<file path="src/rtl/inv_byte_permutation_pkg.sv">
// ============================================================================
// aes_pkg : shared AES byte-serial constants, index type and ShiftRows maps
// Rev 1.0 : initial release
// ============================================================================
`default_nettype none

package aes_pkg;

  localparam int STATE_BYTES = 16;

  typedef logic [3:0] byte_idx_t;

  localparam byte_idx_t LAST_IDX = byte_idx_t'(STATE_BYTES - 1);

  // Column-major index k = {col, row}; InvShiftRows takes row r from column c - r.
  function automatic byte_idx_t inv_shift_src(byte_idx_t k);
    logic [1:0] col;
    col = k[3:2] - k[1:0];
    return {col, k[1:0]};
  endfunction

  function automatic byte_idx_t shift_src(byte_idx_t k);
    logic [1:0] col;
    col = k[3:2] + k[1:0];
    return {col, k[1:0]};
  endfunction

endpackage

`default_nettype wire

</file>
<file path="src/rtl/inv_byte_permutation_if.sv">
// ============================================================================
// inv_byte_permutation_if : input and output byte streams with valid/ready
// Rev 1.0 : initial release
// ============================================================================
`default_nettype none

interface inv_byte_permutation_if;

  logic       in_valid;
  logic       in_ready;
  logic [7:0] in_data;
  logic       out_valid;
  logic       out_ready;
  logic [7:0] out_data;
  logic       out_last;

  modport master (
    output in_valid, in_data, out_ready,
    input  in_ready, out_valid, out_data, out_last
  );

  modport slave (
    input  in_valid, in_data, out_ready,
    output in_ready, out_valid, out_data, out_last
  );

endinterface

`default_nettype wire

</file>
<file path="src/rtl/inv_byte_permutation_state_bank.sv">
// ============================================================================
// state_bank : 16x8 flop array, one write port, one combinational read port
// Rev 1.0 : initial release
// ============================================================================
`default_nettype none

module state_bank
  import aes_pkg::*;
(
  input  wire logic       clk,
  input  wire logic       rst_n,
  input  wire logic       i_we,
  input  wire byte_idx_t  i_waddr,
  input  wire logic [7:0] i_wdata,
  input  wire byte_idx_t  i_raddr,
  output logic      [7:0] o_rdata
);

  logic [7:0] r_mem [STATE_BYTES];

  always_ff @(posedge clk or negedge rst_n) begin
    if (!rst_n) begin
      for (int i = 0; i < STATE_BYTES; i++) begin
        r_mem[i] <= '0;
      end
    end else if (i_we) begin
      r_mem[i_waddr] <= i_wdata;
    end
  end

  assign o_rdata = r_mem[i_raddr];

endmodule

`default_nettype wire

</file>
<file path="src/rtl/inv_byte_permutation.sv">
// ============================================================================
// inv_byte_permutation : byte-serial InvShiftRows with a ping-pong block buffer
// Rev 1.0 : initial release
// ============================================================================
`default_nettype none

module inv_byte_permutation
  import aes_pkg::*;
(
  input  wire logic              clk,
  input  wire logic              rst_n,
  input  wire logic              i_flush,
  inv_byte_permutation_if.slave  s_bus
);

  logic       r_wr_bank;
  logic       r_rd_bank;
  byte_idx_t  r_wr_cnt;
  byte_idx_t  r_rd_cnt;
  logic [1:0] r_full;

  logic       w_in_ready;
  logic       w_out_valid;
  logic       w_wr_fire;
  logic       w_rd_fire;
  logic       w_wr_done;
  logic       w_rd_done;
  logic [1:0] w_full_nxt;
  logic [1:0] w_bank_we;
  byte_idx_t  w_rd_addr;
  logic [7:0] w_bank_rdata [2];

  assign w_in_ready  = ~r_full[r_wr_bank];
  assign w_out_valid = r_full[r_rd_bank];
  assign w_wr_fire   = s_bus.in_valid && w_in_ready;
  assign w_rd_fire   = w_out_valid && s_bus.out_ready;
  assign w_wr_done   = w_wr_fire && (r_wr_cnt == LAST_IDX);
  assign w_rd_done   = w_rd_fire && (r_rd_cnt == LAST_IDX);
  assign w_rd_addr   = inv_shift_src(r_rd_cnt);

  for (genvar b = 0; b < 2; b++) begin : g_bank
    assign w_bank_we[b] = w_wr_fire && !i_flush && (r_wr_bank == 1'(b));

    state_bank u_bank (
      .clk     (clk),
      .rst_n   (rst_n),
      .i_we    (w_bank_we[b]),
      .i_waddr (r_wr_cnt),
      .i_wdata (s_bus.in_data),
      .i_raddr (w_rd_addr),
      .o_rdata (w_bank_rdata[b])
    );
  end

  // A write can only complete into an empty bank and a read only out of a full
  // one, so the two updates below never touch the same flag.
  always_comb begin
    w_full_nxt = r_full;
    if (w_wr_done) begin
      w_full_nxt[r_wr_bank] = 1'b1;
    end
    if (w_rd_done) begin
      w_full_nxt[r_rd_bank] = 1'b0;
    end
  end

  always_ff @(posedge clk or negedge rst_n) begin
    if (!rst_n) begin
      r_wr_bank <= 1'b0;
      r_rd_bank <= 1'b0;
      r_wr_cnt  <= '0;
      r_rd_cnt  <= '0;
      r_full    <= 2'b00;
    end else if (i_flush) begin
      r_wr_bank <= 1'b0;
      r_rd_bank <= 1'b0;
      r_wr_cnt  <= '0;
      r_rd_cnt  <= '0;
      r_full    <= 2'b00;
    end else begin
      if (w_wr_fire) begin
        r_wr_cnt <= r_wr_cnt + 4'd1;
      end
      if (w_wr_done) begin
        r_wr_bank <= ~r_wr_bank;
      end
      if (w_rd_fire) begin
        r_rd_cnt <= r_rd_cnt + 4'd1;
      end
      if (w_rd_done) begin
        r_rd_bank <= ~r_rd_bank;
      end
      r_full <= w_full_nxt;
    end
  end

  assign s_bus.in_ready  = w_in_ready;
  assign s_bus.out_valid = w_out_valid;
  assign s_bus.out_data  = w_bank_rdata[r_rd_bank];
  assign s_bus.out_last  = w_out_valid && (r_rd_cnt == LAST_IDX);

  a_hold_data : assert property (@(posedge clk) disable iff (!rst_n)
    (w_out_valid && !s_bus.out_ready && !i_flush) |=> $stable(s_bus.out_data));

  a_distinct_banks : assert property (@(posedge clk) disable iff (!rst_n)
    (w_wr_done && w_rd_done) |-> (r_wr_bank != r_rd_bank));

endmodule

`default_nettype wire

</file>
<file path="src/flat_wrapper.sv">
// flat-port wrapper written by rule: the top's interface ports become plain ports
module inv_byte_permutation_flat import aes_pkg::*;
  (clk, rst_n, i_flush, s_bus_in_valid, s_bus_in_data, s_bus_out_ready, s_bus_in_ready, s_bus_out_valid, s_bus_out_data, s_bus_out_last);
  inv_byte_permutation_if s_bus_i ();
  input  wire logic clk;
  input  wire logic rst_n;
  input  wire logic i_flush;
  input wire logic [$bits(s_bus_i.in_valid)-1:0] s_bus_in_valid;
  input wire logic [$bits(s_bus_i.in_data)-1:0] s_bus_in_data;
  input wire logic [$bits(s_bus_i.out_ready)-1:0] s_bus_out_ready;
  output wire logic [$bits(s_bus_i.in_ready)-1:0] s_bus_in_ready;
  output wire logic [$bits(s_bus_i.out_valid)-1:0] s_bus_out_valid;
  output wire logic [$bits(s_bus_i.out_data)-1:0] s_bus_out_data;
  output wire logic [$bits(s_bus_i.out_last)-1:0] s_bus_out_last;
  assign s_bus_i.in_valid = s_bus_in_valid;
  assign s_bus_i.in_data = s_bus_in_data;
  assign s_bus_i.out_ready = s_bus_out_ready;
  assign s_bus_in_ready = s_bus_i.in_ready;
  assign s_bus_out_valid = s_bus_i.out_valid;
  assign s_bus_out_data = s_bus_i.out_data;
  assign s_bus_out_last = s_bus_i.out_last;
  inv_byte_permutation u_core (.clk(clk), .rst_n(rst_n), .i_flush(i_flush), .s_bus(s_bus_i));
endmodule
</file>
<file path="config.mk">
export PLATFORM = asap7
export DESIGN_NAME = inv_byte_permutation_flat
export DESIGN_NICKNAME = d
export VERILOG_FILES = /design/src/rtl/inv_byte_permutation_pkg.sv /design/src/rtl/inv_byte_permutation_if.sv /design/src/rtl/inv_byte_permutation_state_bank.sv /design/src/rtl/inv_byte_permutation.sv /design/src/flat_wrapper.sv
export SDC_FILE = /design/constraint.sdc
export NUM_CORES = 1
export LEC_CHECK = 0
export BUFFER_PORTS_ARGS = -buffer_cell BUFx2_ASAP7_75t_R
export CORE_MARGIN = 2
export CORE_UTILIZATION = 35
export CORNER = TC
export CTS_BUF_LIST = BUFx4_ASAP7_75t_R BUFx8_ASAP7_75t_R BUFx16f_ASAP7_75t_R
export DETAILED_ROUTE_END_ITERATION = 12
export PLACE_DENSITY_LB_ADDON = 0.08
export SETUP_SLACK_MARGIN = 10.0
export SYNTH_ARGS = -nofsm -noshare
export SYNTH_HDL_FRONTEND = slang
export SYNTH_HIERARCHICAL = 1
export SYNTH_MINIMUM_KEEP_SIZE = 0
export SYNTH_SLANG_ARGS = --single-unit
</file>
<file path="constraint.sdc">
# times in ps, capacitances in fF
create_clock -name clk -period 665 [get_ports clk]
set_input_delay 33.25 -clock clk [delete_from_list [all_inputs] [get_ports clk]]
set_output_delay 33.25 -clock clk [all_outputs]
set_load 1 [all_outputs]
</file>
==> Word level (Yosys, flattened, before mapping) <==
Index checks and enable logic that the tools add are counted.
{ "classes": {"n_eq_ne": 2, "order_cmp": 8, "n_addsub": 3, "bitwise": 9, "mux": 32, "reduce_logical": 16} }
{ "ops": {"columns": ["op", "n"], "rows": [
  ["$bwmux 128", 2],
  ["$bmux 8 s4", 2],
  ["$mux 8", 8],
  ["$demux 8 s4", 1],
  ["$mux 4", 4],
  ["$logic_and 1x1->1", 11],
  ["$ge 5x5->1 const B", 2],
  ["$mux 1", 10],
  ["$not 4->5", 2],
  ["$add 4x1->4 const B", 2],
  ["$eq 4x4->1 const B", 2],
  ["$reduce_bool 2->1", 4],
  ["$mux 2", 3],
  ["$lt 5x1->1 const B", 1],
  ["$lt 1x2->1 const B", 2],
  ["$not 1->1", 3],
  ["$and 2x2->2", 1],
  ["$demux 1 s1", 2],
  ["$ge 1x1->1 const B", 2],
  ["$ge 2x2->1 const B", 1],
  ["$not 1->2", 1],
  ["$not 2->2", 1],
  ["$or 2x2->2", 1],
  ["$sub 2x2->2", 1],
  ["$logic_not 1->1", 1]
]} }
{ "word_totals": {"out_inout_bits": 11, "regBits": 268, "input_bits": 13, "word_cells": 107} }

==> Longest topological paths before layout <==
{ "depth": {"ltp_word": 9, "ltp_mapped": 9, "mapped_depth_nobuf": 8} }

==> Hierarchy <==
The synthesis kept the hierarchy.
{ "by_module_without_submodules": {"columns": ["mod", "area_per_inst_um2", "instances", "cells_per_inst"], "rows": [
  ["state_bank", 102.235, 2, 695],
  ["inv_byte_permutation", 12.218, 1, 96]
]} }

==> Worst setup path before layout <==
Ideal clock, no wire load.
{ "synth_timing": {"kind": "register -> output", "start": "register u_core.r_rd_cnt[0]", "end": "output port s_bus_out_data[0]", "n_path_buf": 1, "slack_ps": 281.1, "path_stages_with_launch": 10, "arrival_ps": 350.7, "path_cell_list": "DFFASRHQNx1 > INVx1 > AND2x2 > XNOR2x2 > OR2x2 > BUFx2 > OA33x2 > AND2x2 > AND2x2 > AO21x1"} }
{ "synth_rtl": {"columns": ["element", "line_no", "rtl"], "rows": [
  ["start: declaration", "inv_byte_permutation.sv:19", "byte_idx_t r_rd_cnt;"],
  ["start signal: assignment", "inv_byte_permutation.sv:88", "r_rd_cnt <= r_rd_cnt + 4'd1;"],
  ["end: declaration", "flat_wrapper.sv:13", "output wire logic [$bits(s_bus_i.out_data)-1:0] s_bus_out_data;"]
]} }

==> results.cfg <==
[worst_setup_path]
cp_data_arrival_time_ps = 546
worstPathRequired_ps = 632
endpoint = s_bus_out_data[2]
cp-startpoint = u_core/r_rd_cnt[0]$_DFFE_PN0P_
critPathBufInv = 3
path_class = reg2out
r2r-end = u_core/g_bank[1].u_bank/r_mem[83]$_DFFE_PN0P_
max_stage_delay_ps = 76
cpMaxStageDelayCell = DFFASRHQNx1
path_cells = INVx2 -> BUFx3 -> AND2x2 -> XNOR2x2 -> OR2x2 -> OA33x2 -> AND2x2 -> AND2x2 -> AO21x1 -> BUFx2
crit_cells = 10
rr_startpoint = u_core/r_wr_cnt[0]$_DFFE_PN0P_
cp-start-kind = register
ff2ff_setup_slack_ps = 272
end_kind = output pin
worstPathMaxFanout = 63
reg2regPathDepth = 5
cpMostUsedCell = AND2x2
crit_family = buffers and inverters

[grt]
grt_pass1_vias = 11967
use_m3_pct = 14.0
grt_pass1_wl_mm = 7.52
grt_max_degree = 101
busiest_layer = M2
grtUsagem2_pct = 18.9
overflow = 0
use_m4_pct = 0.893
grt_usage_pct = 7.16

[power_and_ir_drop]
seqPwrFrac_pct = 48.0
leakagePower_nw = 190
clkPwrFrac_pct = 40.7
p_int_uw = 692
p_sw_share_pct = 26.5
powerDensity_mw_per_mm2 = 4140
ir_worst_vdd_mv = 1.71
switching_power_uw = 250
power_frac_comb_pct = 11.3
total_power_uw = 943

[hold_path]
hold_path_class = in2reg

[place]
dp_slack_ps = 179
hpwl_mm = 3.12
numPortBuffers = 23
place_inst = 1830
dpl-instance-area_um2 = 220
gp_congestion = 0.576

[flow_run]
cap_viol_max_count = 0

[floorplanning]
die_area_um2 = 834
die_x_um = 28.9
io_pins = 24
start_util_pct = 35.6
dieHeight_um = 28.9
coreArea_um2 = 609
fp-row-count = 91

[yosys]
synth_top_area_share_pct = 46.9
synthArstFlopShare_pct = 100
synth-seq-cells = 268
yosysSeqAreaShare_pct = 46.9
synthTopCellsByArea = DFFASRHQNx1 47%, NAND2x1 13%, OA21x2 9.2%
syn_area_um2 = 217
synthDistinctLibCells = 31
synth_cells = 1486
avgSynthCellArea_um2 = 0.146
yosys_warnings = 35
synth_ff_type = DFFASRHQNx1
synth_top_area_cell = DFFASRHQNx1

[layout]
n_antenna_cell = 0
multi_input_area_um2 = 91.3
area_growth_pct = 5.09
design_area_um2 = 228
final_cell_mix = 332 x NAND2x1, 268 x DFFASRHQNx1, 268 x TIEHIx1
seq_area_um2 = 102
final_common_cell = NAND2x1
fin_util_pct = 37.4
final_cells = 1869
layout.nets = 1690
nFillCells = 3061
drive_gt1_share_pct = 29.1

[clocking]
cts_tree = built
holdBufCountCts = 9
cts-root-buf = BUFx8
postCtsSetupBuffers = 0
clk_path_buf_depth = 3
clk_pin_slew_ps = 16
cts_buffers = 18
cts.sinks = 268
clkLatencyLatePin_ps = 89
htree_levels = 1

[timing]
period_share_pct = 87.1
maxSlewHeadroom_pct = 33.0
report.final.slew_viol_count = 0
tns_ps = 0
rsz0062_at_grt = false
hold_slack_ps = 5.64
hold_viol = 0
worstMarginPinSlew_ps = 214
setup_ws_ps = 85.7
finalClockSkew_ps = 7.65
timing.fmax_mhz = 1730
fin_crit_ps = 579
setup_violations = 0

[drt]
drt.antenna.violating_nets = 0
drt-wirelength-per-cell_um = 2.73
drt-pass1-iter-count = 4
drt_iter0_markers = 358
viasPerCell = 7.57
vias = 14143
drc = 0
wirelength_mm = 5.11

[run_status]
status = complete, no violations
[synthesized netlist by cell type (28+ instances only)]
master and count:
BUFx6f 56, OA33x2 32, OA21x2 195, NAND2x1 332
INVx1 145, DFFASRHQNx1 268, BUFx2 46, AO21x1 62
AND2x2 28, NOR2x1 65, OA211x2 129
[power by group through the flow]
stage / clock network, mW / logic, mW / registers (mW)
after floorplan: 0 / 0.0800 / 0.461
after global placement: 0 / 0.106 / 0.462
after detailed placement: 0 / 0.105 / 0.462
after CTS: 0.392 / 0.107 / 0.452
after global routing: 0.405 / 0.113 / 0.453
final: 0.384 / 0.106 / 0.452
[worst reg2reg max path, delay by kind of cell, from the launching register on]
kind                   cells  stage delay [ps]
AND/OR/NAND/NOR            2              149
flip-flops                 1               71
AO/OA/AOI/OAI              1               27
buffers and inverters      2              124
[flip-flops by register name (all words and copies together), names as in the netlist]
register,cells
u_core/r_rd_bank,1
u_core/r_wr_cnt,4
u_core/r_rd_cnt,4
u_core/r_wr_bank,1
u_core/r_full,2
u_core/g_bank.u_bank/r_mem,256
[cell families after synthesis]
group,after synthesis,share of synthesized area (%)
compound gates,441,22.0
xor+xnor,4,0.296
buf+inv,287,10.9
flops,268,46.9
other cells,3,0.0606
simple gates,483,19.9
[metal layers]
metal | vias up | routed length (um)
M6 | 0 | 0
M7 | - | 0
M4 | 65 | 267
M2 | 8443 | 2330
M1 | 5056 | -
M3 | 579 | 2420
M5 | 0 | 93
[area by class of cell]
class / instances / share of cell area, %
Timing Repair Buffer: 40 / 1.68
Clock inverter: 3 / 0.198
Sequential cell: 268 / 44.6
Multi-Input combinational cell: 928 / 40.1
Inverter: 153 / 3.02
Tie cell: 268 / 5.15
Tap cell: 182 / 2.33
Clock buffer: 27 / 2.91
[worst min path at each step]
stage	start	to	slack, ps	depth (start not counted)
2_1_floorplan	rst_n	u_core/g_bank[0].u_bank/r_mem[0]$_DFFE_PN0P_	12	0
3_3_place_gp	rst_n	u_core/g_bank[0].u_bank/r_mem[42]$_DFFE_PN0P_	56	1
3_5_place_dp	rst_n	u_core/g_bank[0].u_bank/r_mem[57]$_DFFE_PN0P_	55	1
4_1_cts	s_bus_out_ready	u_core/r_rd_bank$_DFFE_PN0P_	1	4
5_1_grt	s_bus_out_ready	u_core/r_rd_bank$_DFFE_PN0P_	0.07	4
6_report	s_bus_out_ready	u_core/r_rd_bank$_DFFE_PN0P_	6	4
(Power assumes the default switching activity.)
